$ cat src/rtl/fetch_pc_ctrl_if.sv
// Bus between the IF-stage sequencer and the rest of the pipeline.
// master: the pipeline side that supplies hazard and memory inputs.
// slave: the sequencer, which owns the PC and the stall/flush controls.
interface fetch_pc_ctrl_if #(
  parameter int CNT_W = 32
);
  logic             ijmpMem;
  logic [31:0]      jmpTarget;
  logic             imemReady;
  logic [31:0]      IFIDIR;
  logic [31:0]      IDEXIR;
  logic [31:0]      PC;
  logic             stall;
  logic             bubble;
  logic             flush;
  logic             fetchErr;
  logic [CNT_W-1:0] stallCnt;
  logic [CNT_W-1:0] flushCnt;

  modport master (
    output ijmpMem, jmpTarget, imemReady, IFIDIR, IDEXIR,
    input  PC, stall, bubble, flush, fetchErr, stallCnt, flushCnt
  );

  modport slave (
    input  ijmpMem, jmpTarget, imemReady, IFIDIR, IDEXIR,
    output PC, stall, bubble, flush, fetchErr, stallCnt, flushCnt
  );
endinterface

$ cat src/rtl/fetch_pc_ctrl.sv
// IF-stage sequencer: owns the PC, stalls on load-use hazards and slow
// instruction memory, and redirects on jumps resolved in MEM. Tracks how
// long the memory has been stalling (sticky timeout error), and keeps
// saturating perf counters for stall and flush cycles.
module fetch_pc_ctrl #(
  parameter logic [31:0] RESET_PC     = 32'h0000_0000,
  parameter int          MISS_TIMEOUT = 16,
  parameter int          CNT_W        = 32
) (
  input  logic          clk,
  input  logic          reset,
  fetch_pc_ctrl_if.slave bus
);

  localparam int MC_W = $clog2(MISS_TIMEOUT + 1);
  localparam logic [MC_W-1:0] MISS_TO  = MC_W'(MISS_TIMEOUT);
  localparam logic [MC_W-1:0] MISS_ONE = MC_W'(1);

  localparam logic [5:0] OP_RTYPE = 6'b000000;
  localparam logic [5:0] OP_LW    = 6'b100011;
  localparam logic [5:0] OP_SW    = 6'b101011;
  localparam logic [5:0] OP_BEQ   = 6'b000100;

  typedef enum logic {RUN, MISS} state_t;

  state_t           state_q,     state_d;
  logic [31:0]      pc_q,        pc_d;
  logic [MC_W-1:0]  miss_cnt_q,  miss_cnt_d;
  logic             fetch_err_q, fetch_err_d;
  logic [CNT_W-1:0] stall_cnt_q, stall_cnt_d;
  logic [CNT_W-1:0] flush_cnt_q, flush_cnt_d;

  logic [5:0] ex_op, id_op;
  logic [4:0] ex_rt, id_rs, id_rt;
  logic       id_reads_rt;
  logic       load_use;
  logic       stall;

  // The opcode and register fields are all the hazard check needs; the rest
  // of each instruction word is ignored.
  logic unused_ir;
  assign unused_ir = ^{bus.IDEXIR[25:21], bus.IDEXIR[15:0], bus.IFIDIR[15:0]};

  assign ex_op = bus.IDEXIR[31:26];
  assign ex_rt = bus.IDEXIR[20:16];
  assign id_op = bus.IFIDIR[31:26];
  assign id_rs = bus.IFIDIR[25:21];
  assign id_rt = bus.IFIDIR[20:16];

  // Load-use hazard: a lw in EX writes a register the ID instruction reads.
  // rt is only a source for R-type, sw and beq; $0 never creates a hazard.
  always_comb begin
    id_reads_rt = (id_op == OP_RTYPE) || (id_op == OP_SW) || (id_op == OP_BEQ);
    load_use    = (ex_op == OP_LW) && (ex_rt != 5'd0) &&
                  ((ex_rt == id_rs) || (id_reads_rt && (ex_rt == id_rt)));
  end

  // A jump in MEM wins over everything: it squashes younger work, so there
  // is no point stalling for a hazard or waiting on the old fetch.
  assign stall      = !bus.ijmpMem && (load_use || !bus.imemReady);
  assign bus.stall  = stall;
  assign bus.bubble = stall;
  assign bus.flush  = bus.ijmpMem;

  // Next PC, miss tracking FSM, sticky error and perf counters.
  always_comb begin
    pc_d        = pc_q;
    state_d     = state_q;
    miss_cnt_d  = miss_cnt_q;
    stall_cnt_d = stall_cnt_q;
    flush_cnt_d = flush_cnt_q;

    if (bus.ijmpMem)  pc_d = bus.jmpTarget;
    else if (!stall)  pc_d = pc_q + 32'd4;

    case (state_q)
      RUN: begin
        if (!bus.ijmpMem && !bus.imemReady) begin
          state_d    = MISS;
          miss_cnt_d = MISS_ONE;
        end
      end
      MISS: begin
        if (bus.ijmpMem || bus.imemReady) begin
          state_d    = RUN;
          miss_cnt_d = '0;
        end else if (miss_cnt_q != MISS_TO) begin
          miss_cnt_d = miss_cnt_q + MISS_ONE;
        end
      end
      default: begin
        state_d    = RUN;
        miss_cnt_d = '0;
      end
    endcase

    fetch_err_d = fetch_err_q || (miss_cnt_d == MISS_TO);

    if (stall && (stall_cnt_q != '1))
      stall_cnt_d = stall_cnt_q + CNT_W'(1);
    if (bus.ijmpMem && (flush_cnt_q != '1))
      flush_cnt_d = flush_cnt_q + CNT_W'(1);
  end

  // All sequencer state, cleared immediately on reset.
  always_ff @(posedge clk or posedge reset) begin
    if (reset) begin
      pc_q        <= RESET_PC;
      state_q     <= RUN;
      miss_cnt_q  <= '0;
      fetch_err_q <= 1'b0;
      stall_cnt_q <= '0;
      flush_cnt_q <= '0;
    end else begin
      pc_q        <= pc_d;
      state_q     <= state_d;
      miss_cnt_q  <= miss_cnt_d;
      fetch_err_q <= fetch_err_d;
      stall_cnt_q <= stall_cnt_d;
      flush_cnt_q <= flush_cnt_d;
    end
  end

  assign bus.PC       = pc_q;
  assign bus.fetchErr = fetch_err_q;
  assign bus.stallCnt = stall_cnt_q;
  assign bus.flushCnt = flush_cnt_q;

endmodule

$ cat src/flat_wrapper.sv
// flat-port wrapper written by rule: the top's interface ports become plain ports
module fetch_pc_ctrl_flat 
#(
  parameter logic [31:0] RESET_PC     = 32'h0000_0000,
  parameter int          MISS_TIMEOUT = 16,
  parameter int          CNT_W        = 32
)
  (clk, reset, bus_ijmpMem, bus_jmpTarget, bus_imemReady, bus_IFIDIR, bus_IDEXIR, bus_PC, bus_stall, bus_bubble, bus_flush, bus_fetchErr, bus_stallCnt, bus_flushCnt);
  fetch_pc_ctrl_if #(.CNT_W(CNT_W)) bus_i ();
  input  logic clk;
  input  logic reset;
  input wire logic [$bits(bus_i.ijmpMem)-1:0] bus_ijmpMem;
  input wire logic [$bits(bus_i.jmpTarget)-1:0] bus_jmpTarget;
  input wire logic [$bits(bus_i.imemReady)-1:0] bus_imemReady;
  input wire logic [$bits(bus_i.IFIDIR)-1:0] bus_IFIDIR;
  input wire logic [$bits(bus_i.IDEXIR)-1:0] bus_IDEXIR;
  output wire logic [$bits(bus_i.PC)-1:0] bus_PC;
  output wire logic [$bits(bus_i.stall)-1:0] bus_stall;
  output wire logic [$bits(bus_i.bubble)-1:0] bus_bubble;
  output wire logic [$bits(bus_i.flush)-1:0] bus_flush;
  output wire logic [$bits(bus_i.fetchErr)-1:0] bus_fetchErr;
  output wire logic [$bits(bus_i.stallCnt)-1:0] bus_stallCnt;
  output wire logic [$bits(bus_i.flushCnt)-1:0] bus_flushCnt;
  assign bus_i.ijmpMem = bus_ijmpMem;
  assign bus_i.jmpTarget = bus_jmpTarget;
  assign bus_i.imemReady = bus_imemReady;
  assign bus_i.IFIDIR = bus_IFIDIR;
  assign bus_i.IDEXIR = bus_IDEXIR;
  assign bus_PC = bus_i.PC;
  assign bus_stall = bus_i.stall;
  assign bus_bubble = bus_i.bubble;
  assign bus_flush = bus_i.flush;
  assign bus_fetchErr = bus_i.fetchErr;
  assign bus_stallCnt = bus_i.stallCnt;
  assign bus_flushCnt = bus_i.flushCnt;
  fetch_pc_ctrl #(.RESET_PC(RESET_PC), .MISS_TIMEOUT(MISS_TIMEOUT), .CNT_W(CNT_W)) u_core (.clk(clk), .reset(reset), .bus(bus_i));
endmodule
$ cat config.mk
export PLATFORM = asap7
export DESIGN_NAME = fetch_pc_ctrl_flat
export DESIGN_NICKNAME = d
export VERILOG_FILES = /design/src/rtl/fetch_pc_ctrl_if.sv /design/src/rtl/fetch_pc_ctrl.sv /design/src/flat_wrapper.sv
export SDC_FILE = /design/constraint.sdc
export NUM_CORES = 1
export LEC_CHECK = 0
export BUFFER_PORTS_ARGS = -buffer_cell BUFx2_ASAP7_75t_R
export CAP_MARGIN = 15
export CORE_ASPECT_RATIO = 0.9
export CORE_MARGIN = 1.5
export CORE_UTILIZATION = 46
export CORNER = TC
export CTS_CLUSTER_SIZE = 10
export DETAILED_ROUTE_END_ITERATION = 8
export GPL_ROUTABILITY_DRIVEN = 1
export PLACE_DENSITY = 0.73
export SETUP_SLACK_MARGIN = 30.0
export SYNTH_ARGS = -nofsm -noshare
export SYNTH_HDL_FRONTEND = slang
export SYNTH_SLANG_ARGS = --single-unit
$ cat constraint.sdc
# times in ps, capacitances in fF
create_clock -name clk -period 440 [get_ports clk]
set_input_delay 44 -clock clk [delete_from_list [all_inputs] [get_ports clk]]
set_output_delay 44 -clock clk [all_outputs]
set_load 2 [all_outputs]
## Yosys cells after proc, flatten, opt, wreduce, memory -nomap -nowiden

Index checks and enable logic that the tools add are counted.

| operators by class | value |
|---|---|
| add/sub/neg operators | 4 |
| eq/ne operators | 10 |
| multiplexer cells | 9 |
| bitwise logic cells | 1 |
| reduce and logical (&&, ||, !) cells | 17 |

Operators by type and width:

| kind | count |
|---|---|
| $add A32 B1 Y32 const B | 2 |
| $mux W32 | 2 |
| $ne A32 B32 Y1 const B | 2 |
| $add A32 B3 Y32 const B | 1 |
| $mux W5 | 3 |
| $eq A6 B6 Y1 const B | 2 |
| $eq A5 B5 Y1 | 2 |
| $pmux W5 S2 | 1 |
| $logic_and A1 B1 Y1 | 7 |
| $eq A6 B3 Y1 const B | 1 |
| $logic_not A6 Y1 | 1 |
| $logic_or A1 B1 Y1 | 6 |
| $add A5 B1 Y5 const B | 1 |
| $eq A5 B5 Y1 const B | 1 |
| $ne A5 B5 Y1 const B | 1 |
| $reduce_bool A5 Y1 | 1 |
| $logic_not A1 Y1 | 2 |
| $mux W1 | 2 |
| $ne A2 B2 Y1 const B | 1 |
| $pmux W1 S2 | 1 |
| $not A1 Y1 | 1 |

| storage, ports and cells | value |
|---|---|
| register bits | 103 |
| output and inout bits | 100 |
| word-level logic and storage cells | 47 |

## Longest topological paths before layout

Gate-level depths: netlist (run 1).

| depth | value |
|---|---|
| word-level depth | 10 |
| gate-level depth with buffers | 10 |
| depth with buffers taken out | 7 |

## Least setup slack after synthesis (run 1)

Ideal clock, no wire load.

| timing path | value |
|---|---|
| path type | reg2reg |
| start point | reg u_core.flush_cnt_q[4] (netlist: u_core.bus.flushCnt[4]) |
| end point | reg u_core.flush_cnt_q[28] (netlist: u_core.bus.flushCnt[28]) |
| setup time | 26.5 ps |
| arrival time | 342.2 ps |
| setup slack | 71.3 ps |
| stages on the path, launching flop included | 7 |
| path buffers | 0 |
| clock period less this slack | 368.7 ps |
| path through | DFFASRHQNx1 > OR5x1 > OR4x1 > OR4x1 > OR4x1 > OR4x1 > XNOR2x1 |

| between the ends | value |
|---|---|
| cells in the longest elaborated chain, start to end | 2 |
| elaborated cells on any way between the ends | 3 |
| those cells by class | 1 x add/sub; 1 x eq/ne; 1 x reduce/logical |

RTL lines:

| item | line | source |
|---|---|---|
| start: declaration | fetch_pc_ctrl.sv:31 | `logic [CNT_W-1:0] flush_cnt_q, flush_cnt_d;` |
| start signal: assignment | fetch_pc_ctrl.sv:120 | `flush_cnt_q <= flush_cnt_d;` |
| parallel branches: the longest is 2 deep, another holds $add A32 B1 Y32 | -- |  |

Several ways; the timed one is not identified.
A chain may end at the register's enable or synchronous reset.

## Worst setup path in the final report (run 1)

| timing path | value |
|---|---|
| start point | reg u_core.pc_q[2] (netlist: u_core.bus.PC[2]) |
| end point | reg u_core.pc_q[21] (netlist: u_core.bus.PC[21]) |

| between the ends | value |
|---|---|
| cells in the longest elaborated chain, start to end | 3 |

RTL lines:

| item | line | source |
|---|---|---|
| start: declaration | fetch_pc_ctrl.sv:27 | `logic [31:0] pc_q, pc_d;` |
| start signal: assignment | fetch_pc_ctrl.sv:115 | `pc_q <= pc_d;` |
| $add A32 B3 Y32 | fetch_pc_ctrl.sv:74 | `else if (!stall) pc_d = pc_q + 32'd4;` |
| $mux W32 | fetch_pc_ctrl.sv:74 |  |
| $mux W32 | fetch_pc_ctrl.sv:73 | `if (bus.ijmpMem) pc_d = bus.jmpTarget;` |

Every way passes these cells. The select of a mux whose other input is x is not followed.

==> out/results.txt, run 1 <==
Number of port buffers: 162
Final worst slack: 46.1 ps
Most used flip-flop cell after synthesis: DFFASRHQNx1
Pint: 0.000454 W
Pre-antenna DRT Iters: 4
Initial Util: 0.470
M4 wire length: 224 µm
Post-DP HPWL: 1460 µm
H-Tree Level Count: 3
Setup TNS: 0 ps
Max incr delay on CP: 86 ps
Worst Tran Pin Value: 228 ps
Vias per inst: 6.86
Syn Area/Cell: 0.139 µm²
Setup violations, final: 0
WL M2: 751 µm
Postcts setup bufs: 0
Die H: 16.2 µm
Startpoint types: flop
Max-Cap Viols: 0
Pin count of the biggest net entering global routing: 68
PostCTS Resize Cnt: 0
Crit Path Category: flop to flop
Gr usage total: 0.0820
Max Clock Skew: 5.62 ps
Sequential area share after synthesis: 0.438
Sw Pwr: 0.000269 W
Worst Hold Path EP: u_core.bus.PC[1]
Compound-Gate Fraction of Synth Area: 0.119
Clock buffer depth: 2
Routability cong.: 0.540
R2R cell count: 6
Crit end category: flop
CTS tree: done
CP Data Required Time: 504 ps
Period utilization: 0.895
Total area of sequential cells: 39.0 µm²
Layout area overhead: 22.2%
#FFs+latches synth: 103
RSZ-0062 raised after global routing: false
Peak Freq: 2540 MHz
Most frequent cell on the critical path: OR4x1
# diodes: 0
Multi-input gate area: 41.8 µm²
Nets: 990
M3 routed WL: 895 µm
Worst rel slew slack: 0.287
Reg2reg end: u_core.bus.PC[21]
Post-synthesis simple-gate area fraction: 0.229
Clock-pin transition on the worst setup and hold timing paths: 30 ps
Leakage: 70.3 nW
Clk sinks: 103
CP top delay family: simple AND/OR/NAND/NOR gates
Status: completed
Final min period: 394 ps
Width of the die: 17.7 µm
Clock Power Share: 0.215
R2R Setup Slk: 46 ps
Max-slew violations: 0
Sw frac: 0.372
Core area: 190 µm²
Fin Hold WS: 6.85 ps
Synthesized area: 89.1 µm²
Worst Path Buf+Inv: 0
Peak VDD IR: 2.49 mV
Area share of xor/xnor cells in the synthesized design: 0.121
Post-route ant nets: 0
Cells after Synth: 640
WHS Path Cells: 3
Share of layout cells above drive strength 1: 0.365
P per Cell Area: 6640 nW/µm²
Die area: 286 µm²
Worst hold path class: input port to flop
Root buffer cell: BUFx4
CP Max Fanout: 15
CP cell instances: OR5x1 -> OR4x1 -> OR4x1 -> OR2x2 -> OR4x1 -> OA211x2
Fill cells: 1044
Yosys warns: 1
Hold buffer count at CTS: 0
Main combinational cell family by area after synthesis: simple AND/OR/NAND/NOR gates
First-pass GRT wire length: 3080 µm
Io pins: 200
FP Rows: 48
Drt drc: 0
Logic pwr share: 0.330
Distinct cells, synth: 30
Critical Path AT: 458 ps
Number of DRC markers in iteration 0: 195
Mean routed wirelength per cell: 1.96 µm
Vias: 6796
Gr ovfl total: 0
Setup slack at placement: 55.6 ps
Worst Hold Launch: bus_jmpTarget[1]
Vias in the first global route: 6328
Clk Latency, worst-skew pair: 69 ps
Hold Vio Cnt, Final: 0
Slowest cell on crit path: DFFASRHQNx1
Reg-to-Reg Start: u_core.bus.PC[2]
Seq pwr share: 0.455
Post-synth ARST share: 1.00
Adder-Cell Fraction of Synth Area: 0
Routed wire length: 1940 µm
CTS buffer count: 9
[worst reg2reg max path, delay by kind of cell, from the launching register on]
family | cells | stage delay [ps]
flip-flops | 1 | 86
AO/OA/AOI/OAI | 1 | 37
AND/OR/NAND/NOR | 5 | 268
[cells in the final DEF, fill, tap and decap left out, types with 2 or more instances in the layout]
cell	instances
OA21x2	10
AND2x2	13
AOI21x1	24
XOR2x2	2
CKINVDCx5p33	2
BUFx4	9
XNOR2x2	63
DFFASRHQNx1	103
INVx1	135
BUFx6f	2
NAND2x1	3
OR4x1	56
XNOR2x1	2
AO32x1	2
OAI21x1	10
AND5x1	2
OR2x2	18
AND4x1	7
TIEHIx1	103
OA22x2	2
OA211x2	33
AND3x1	20
OR3x1	42
AO21x1	7
INVx3	2
INVx4	2
BUFx3	4
NOR2x1	16
AOI22x1	2
BUFx2	162
OR5x1	31
[power groups by stage]
stage | clock network [W] | logic, W | registers [W]
3_3_place_gp | 0 | 0.000239 | 0.000336
2_1_floorplan | 0 | 0.000172 | 0.000329
5_1_grt | 0.000167 | 0.000252 | 0.000333
3_5_place_dp | 0 | 0.000241 | 0.000336
4_1_cts | 0.000159 | 0.000241 | 0.000329
6_report | 0.000155 | 0.000239 | 0.000329
[final cells by class]
type                       count  share of cell area
sequential                   103               0.359
inverter                     136              0.0549
timing repair buffer         168               0.114
multi-input combinational    369               0.384
tap                           96              0.0257
clock inverter                 6              0.0114
tie                          103              0.0414
clock buffer                  10              0.0100
[metal layers]
metal,vias to the layer above,share of wire,GRT usage
M4,83,0.12,0.0408
M3,395,0.46,0.156
M5,0,0.037,0.0194
M7,-,0,0
M2,3743,0.39,0.187
M6,0,0,0
M1,2575,-,-
[per-stage QoR]
stage	instances	cell area [µm²]	power, W	utilization
global route	991	109	0.000753	0.574
finish	991	109	0.000723	0.574
CTS	991	109	0.000729	0.574
floorplan	742	93.5	0.000501	-
detailed placement	975	107	0.000576	0.562
global placement	975	107	0.000574	0.562
[synthesized netlist by cell type, types with 10 or more instances]
cell,number,area share
DFFASRHQNx1,103,0.44
BUFx2,30,0.025
NOR2x1,16,0.016
AND2x2,13,0.013
INVx1,136,0.067
OR3x1,42,0.041
XNOR2x2,63,0.11
OR4x1,56,0.064
OR2x2,18,0.018
OR5x1,31,0.041
AND3x1,20,0.020
OAI21x1,10,0.013
OA21x2,10,0.011
OA211x2,33,0.043
AOI21x1,24,0.031
[worst max-delay path by stage]
stage / slack, ps / endpoint / startpoint / cells after the start
after floorplan: 71 / u_core.bus.flushCnt[28] / u_core.bus.flushCnt[4] / 6
after CTS: 50 / u_core.bus.PC[21] / u_core.bus.PC[2] / 6
after detailed placement: 56 / u_core.bus.PC[21] / u_core.bus.PC[2] / 6
after global routing: 39 / u_core.bus.PC[21] / u_core.bus.PC[2] / 6
after global placement: 57 / u_core.bus.PC[21] / u_core.bus.PC[2] / 6
final: 46 / u_core.bus.PC[21] / u_core.bus.PC[2] / 6
[sequential cells by signal, summed over array words and instances, names as in the netlist]
signal	flops
u_core.miss_cnt_q	5
u_core.bus.fetchErr	1
u_core.bus.stallCnt	32
u_core.bus.flushCnt	32
u_core.bus.PC	32
u_core.state_q	1
[kinds of logic after synthesis]
group | Yosys count
buf+inv | 167
simple gates | 210
xor+xnor | 67
flops | 103
compound gates | 92
other cells | 1
No activity file was read; power rests on OpenSTA's default activity.
==> run 2: changes to the inputs <==
--- a/config.mk
+++ b/config.mk
@@ -7,7 +7,7 @@
 export LEC_CHECK = 0
 export BUFFER_PORTS_ARGS = -buffer_cell BUFx2_ASAP7_75t_R
 export CAP_MARGIN = 15
-export CORE_ASPECT_RATIO = 0.9
+export CORE_ASPECT_RATIO = 1.25
 export CORE_MARGIN = 1.5
 export CORE_UTILIZATION = 46
 export CORNER = TC
==> out/results.txt, run 2 (same netlist as run 1, synthesis figures left out) <==
Setup TNS: 0 ps (unchanged)
Leakage: 70.2 nW (was 70.3 nW)
Overall power: 0.000720 W (was 0.000723 W)
Number of DRC markers in iteration 0: 189 (was 195)
Crit end category: flop (unchanged)
Layout area overhead: 22.7% (was 22.2%)
Final core utilization: 0.572 (was 0.574)
Max Clock Skew: 5.98 ps (was 5.62 ps)
Worst hold path class: input port to async pin (was input port to flop)
Final min period: 396 ps (was 394 ps)
Hold buffer count at CTS: 0 (unchanged)
P per Cell Area: 6590 nW/µm² (was 6640 nW/µm²)
Setup violations, final: 0 (unchanged)
Gr usage total: 0.0834 (was 0.0820)
Peak Freq: 2530 MHz (was 2540 MHz)
Period utilization: 0.900 (was 0.895)
Share of layout cells above drive strength 1: 0.368 (was 0.365)
Clock buffer depth: 2 (unchanged)
CTS buffer count: 9 (unchanged)
Io pins: 200 (unchanged)
First-pass GRT wire length: 3150 µm (was 3080 µm)
FP Rows: 57 (was 48)
Gr ovfl total: 0 (unchanged)
H-Tree Level Count: 3 (unchanged)
Number of port buffers: 162 (unchanged)
Die H: 18.6 µm (was 16.2 µm)
Hold Vio Cnt, Final: 0 (unchanged)
Crit Path Category: flop to flop (unchanged)
Max-Cap Viols: 0 (unchanged)
Clock-pin transition on the worst setup and hold timing paths: 34 ps (was 30 ps)
Final cell count without fillers: 1011 (was 991)
Clk sinks: 103 (unchanged)
Worst rel slew slack: 0.322 (was 0.287)
Die area: 287 µm² (was 286 µm²)
Pin count of the biggest net entering global routing: 61 (was 68)
Nets: 992 (was 990)
Critical Path AT: 448 ps (was 458 ps)
Width of the die: 15.4 µm (was 17.7 µm)
Routability cong.: 0.567 (was 0.540)
Worst Tran Pin Value: 217 ps (was 228 ps)
Startpoint types: flop (unchanged)
Root buffer cell: BUFx4 (unchanged)
RSZ-0062 raised after global routing: false (unchanged)
Routed wire length: 1980 µm (was 1940 µm)
Max-slew violations: 0 (unchanged)
Commonest non-fill, non-tap cell in the layout: BUFx2 (unchanged)
Mean routed wirelength per cell: 1.96 µm (about the same)
Vias in the first global route: 6166 (was 6328)
CTS tree: done (unchanged)
Status: completed (unchanged)
Peak VDD IR: 2.66 mV (was 2.49 mV)
CP Max Fanout: 6 (was 15)
Core area: 191 µm² (was 190 µm²)
Initial Util: 0.466 (was 0.470)
Fill cells: 1052 (was 1044)
Drt drc: 0 (unchanged)
DP Cell Count: 995 (was 975)
Most frequent cells in the layout: BUFx2, INVx1, DFFASRHQNx1, TIEHIx1, XNOR2x2 (unchanged)
Pre-antenna DRT Iters: 4 (unchanged)
Post-DP HPWL: 1480 µm (was 1460 µm)
Vias: 6826 (was 6796)
CP Data Required Time: 492 ps (was 504 ps)
# diodes: 0 (unchanged)
Clk Latency, worst-skew pair: 69 ps (about the same)
Post-route ant nets: 0 (unchanged)
Vias per inst: 6.75 (was 6.86)
[run 2: worst paths after layout]
check,startpoint,endpoint,slack (ps),depth (start not counted)
min in group clk,bus_jmpTarget[1],u_core.bus.PC[1],6,3
max in group asynchronous,reset,u_core.bus.PC[30],316,3
max,u_core.bus.flushCnt[4],u_core.bus.flushCnt[29],44,6
max reg2reg,u_core.bus.flushCnt[4],u_core.bus.flushCnt[29],44,6
min reg2reg,u_core.bus.stallCnt[31],u_core.bus.stallCnt[31],60,1
min,reset,u_core.bus.flushCnt[3],2,2
[run 2: critical path, cell delays in order, from the launching register on]
cell and delay (ps):
DFFASRHQNx1 84, OR5x1 65, OR4x1 54, OR4x1 49, OR4x1 58, OR3x1 37, XNOR2x2 30
[run 2: area by class of cell]
class / count / area [µm²] / share of cell area
multi-input cells: 369 / 41.8 / 0.383
flip-flops and latches: 103 / 39.0 / 0.357
repair buffers: 170 / 12.6 / 0.115
inverters: 136 / 5.98 / 0.0547
tie cells: 103 / 4.51 / 0.0412
well taps: 114 / 3.32 / 0.0304
clock inverters: 6 / 1.05 / 0.00961
clock buffers: 10 / 0.991 / 0.00907
[run 2: per-stage QoR]
stage               hold WS (ps)  setup WS, ps  cell area, µm²
floorplan                   56.6          71.3            93.5
global placement            59.7          46.7             107
detailed placement          61.1          42.8             107
CTS                         3.24          40.4             109
global route                1.14          36.7             109
finish                      1.72          44.1             109
[run 2: per-layer routing]
layer,track usage,wire length (µm)
M2,0.184,732
M3,0.164,961
M4,0.0339,212
M5,0.0268,76
M6,0,0
M7,0,0
[run 2: power by group]
| part | internal [W] | total (W) | switching, W |
|---|---|---|---|
| Combinational | 0.000121 | 0.000240 | 0.000119 |
| Clock | 0.0000486 | 0.000151 | 0.000102 |
| Sequential | 0.000280 | 0.000329 | 0.0000497 |
| Total | 0.000449 | 0.000720 | 0.000271 |
[run 2: timing repair]
item                       4_1_cts  5_1_grt
setup endpoints to repair        0        2
setup buffers                    0        0
resized for setup                0        1
==> run 3: changes to the inputs <==
--- a/config.mk
+++ b/config.mk
@@ -5,16 +5,19 @@
 export SDC_FILE = /design/constraint.sdc
 export NUM_CORES = 1
 export LEC_CHECK = 0
+export ABC_AREA = 1
 export BUFFER_PORTS_ARGS = -buffer_cell BUFx2_ASAP7_75t_R
 export CAP_MARGIN = 15
+export CELL_PAD_IN_SITES_DETAIL_PLACEMENT = 0
+export CELL_PAD_IN_SITES_GLOBAL_PLACEMENT = 1
 export CORE_ASPECT_RATIO = 1.25
 export CORE_MARGIN = 1.5
-export CORE_UTILIZATION = 46
+export CORE_UTILIZATION = 44
 export CORNER = TC
 export CTS_CLUSTER_SIZE = 10
 export DETAILED_ROUTE_END_ITERATION = 8
 export GPL_ROUTABILITY_DRIVEN = 1
-export PLACE_DENSITY = 0.73
+export PLACE_DENSITY_LB_ADDON = 0.1
 export SETUP_SLACK_MARGIN = 30.0
 export SYNTH_ARGS = -nofsm -noshare
 export SYNTH_HDL_FRONTEND = slang
==> out/results.txt, run 3 <==
Number of port buffers: 162 (unchanged)
Width of the die: 17.2 µm (was 15.4 µm)
Die H: 20.7 µm (was 18.6 µm)
Setup TNS: 0 ps (unchanged)
Post-route ant nets: 0 (unchanged)
CTS tree: done (unchanged)
Die area: 356 µm² (was 287 µm²)
CP Max Fanout: 16 (was 6)
Setup violations, final: 0 (unchanged)
Final min period: 378 ps (was 396 ps)
Max Clock Skew: 6.34 ps (was 5.98 ps)
Critical Path AT: 429 ps (was 448 ps)
Nets: 1215 (was 992)
PostCTS Resize Cnt: 0 (unchanged)
Max-slew violations: 0 (unchanged)
Clk sinks: 103 (unchanged)
Synth area leaders: DFFASRHQNx1, OAI21x1, XOR2x2 (was DFFASRHQNx1, XNOR2x2, INVx1)
CTS buffer count: 9 (unchanged)
Worst rel slew slack: 0.388 (was 0.322)
Synth top cells by count: INVx1, OAI21x1, DFFASRHQNx1, NAND2x1, NOR2x1 (was INVx1, DFFASRHQNx1, XNOR2x2, OR4x1, OR3x1)
Pin count of the biggest net entering global routing: 76 (was 61)
Top-area cell type share of the netlist area: 0.353 (was 0.438)
Share of layout cells above drive strength 1: 0.301 (was 0.368)
Startpoint types: flop (unchanged)
Post-synth ARST share: 1.00 (unchanged)
Most numerous cell in the Yosys netlist: INVx1 (unchanged)
Syn Area/Cell: 0.132 µm² (was 0.139 µm²)
Commonest non-fill, non-tap cell in the layout: BUFx2 (unchanged)
Root buffer cell: BUFx4 (unchanged)
Gr usage total: 0.0801 (was 0.0834)
Vias per inst: 6.21 (was 6.75)
Most frequent cells in the layout: BUFx2, INVx1, OAI21x1, DFFASRHQNx1, TIEHIx1 (was BUFx2, INVx1, DFFASRHQNx1, TIEHIx1, XNOR2x2)
Peak VDD IR: 2.04 mV (was 2.66 mV)
Gr ovfl total: 0 (unchanged)
Cells after Synth: 839 (was 640)
Mean routed wirelength per cell: 1.86 µm (was 1.96 µm)
Yosys top cell by area: DFFASRHQNx1 (unchanged)
#FFs+latches synth: 103 (unchanged)
Core area: 248 µm² (was 191 µm²)
Worst hold path class: input port to flop (was input port to async pin)
Layout area overhead: 19.5% (was 22.7%)
Leakage: 96.6 nW (was 70.2 nW)
Routed wire length: 2320 µm (was 1980 µm)
Design area: 132 µm² (was 109 µm²)
RSZ-0062 raised after global routing: false (unchanged)
Io pins: 200 (unchanged)
Drt drc: 0 (unchanged)
Pre-antenna DRT Iters: 3 (was 4)
Distinct cells, synth: 35 (was 30)
H-Tree Level Count: 3 (unchanged)
Yosys warns: 1 (unchanged)
# diodes: 0 (unchanged)
Crit end category: flop (unchanged)
Status: completed (unchanged)
First-pass GRT wire length: 3740 µm (was 3150 µm)
Most used flip-flop cell after synthesis: DFFASRHQNx1 (unchanged)
Number of DRC markers in iteration 0: 125 (was 189)
Clock-pin transition on the worst setup and hold timing paths: 29 ps (was 34 ps)
Routability cong.: 0.555 (was 0.567)
WHS Path Cells: 3
Hold Vio Cnt, Final: 0 (unchanged)
Synthesized area: 111 µm² (was 89.1 µm²)
Area after DPL: 129 µm² (was 107 µm²)
Vias in the first global route: 7521 (was 6166)
Vias: 7756 (was 6826)
Final core utilization: 0.532 (was 0.572)
R2R cell count: 9 (was 6)
Sequential area share after synthesis: 0.353 (was 0.438)
CP Data Required Time: 491 ps (was 492 ps)
Worst Tran Pin Value: 196 ps (was 217 ps)
Clock buffer depth: 2 (unchanged)
Crit Path Category: flop to flop (unchanged)
FP Rows: 65 (was 57)
Peak Freq: 2650 MHz (was 2530 MHz)
Initial Util: 0.445 (was 0.466)
Post-DP HPWL: 1810 µm (was 1480 µm)
P per Cell Area: 5100 nW/µm² (was 6590 nW/µm²)
Clk Latency, worst-skew pair: 70 ps (was 69 ps)
Max-Cap Viols: 0 (unchanged)
Period utilization: 0.859 (was 0.900)
==> run 3: worst max-delay path: stages, from the launching register on <==
cell	delay (ps)
DFFASRHQNx1	84
NOR2x2	28
NAND2x2	25
NOR2x2	20
AND2x4	25
NAND2x2	21
NOR3x2	33
NAND2x2	57
NAND2x1	24
XOR2x2	38
==> run 3: report_power, final <==
part           internal (W)  switching (W)
clock network     0.0000521      0.0000930
logic              0.000115       0.000133
registers          0.000238      0.0000418
total              0.000405       0.000268
==> run 3: logic make-up (layout without fill, tap and decap cells) <==
group | after synthesis | after routing | synth area share
buf+inv | 163 | 341 | 0.0790
compound gates | 197 | 197 | 0.200
simple gates | 305 | 305 | 0.266
flops | 103 | 103 | 0.353
other cells | 1 | 103 | 0.000396
xor+xnor | 70 | 70 | 0.102
==> run 3: what timing repair did <==
| action | CTS | global route |
|---|---|---|
| setup buffers | 0 | 0 |
| hold buffers | 19 | 0 |
| endpoints found under the hold margin | 18 | 0 |
==> run 3: metrics by stage <==
stage / worst slack (ps) / total power [W] / instances / hold slack (ps)
floorplan: 107 / 0.000472 / 941 / 47.2
detailed placement: 65.4 / 0.000535 / 1215 / 56.6
global route: 46.6 / 0.000702 / 1249 / 3.79
CTS: 61.4 / 0.000680 / 1249 / 4.58
finish: 62.1 / 0.000673 / 1249 / 8.60
global placement: 67.1 / 0.000533 / 1215 / 55.7
==> run 3: layer usage <==
layer,vias to the layer above,track usage,wire [µm]
M7,-,0,0
M6,0,0,0
M5,0,0.0224,88
M4,101,0.0279,166
M3,284,0.173,1190
M2,4270,0.165,877
M1,3101,-,-
==> run 3: final cells by class <==
class	instances	area, µm²
fillers	1505	116
multi-input cells	572	62.7
flip-flops and latches	103	39.0
repair buffers	194	14.7
inverters	132	5.86
tie cells	103	4.51
well taps	130	3.79
clock buffers	12	1.24
clock inverters	3	0.233
==> run 3: path summary, 6_finish.rpt <==
path / start / end / slack, ps
max in group asynchronous: reset / u_core.bus.flushCnt[27] / 307
min: bus_jmpTarget[0] / u_core.bus.PC[0] / 9
max reg2reg: u_core.bus.flushCnt[1] / u_core.bus.flushCnt[24] / 62
max: u_core.bus.flushCnt[1] / u_core.bus.flushCnt[24] / 62
min reg2reg: u_core.bus.stallCnt[31] / u_core.bus.stallCnt[31] / 55
min in group asynchronous: reset / u_core.bus.stallCnt[3] / 12
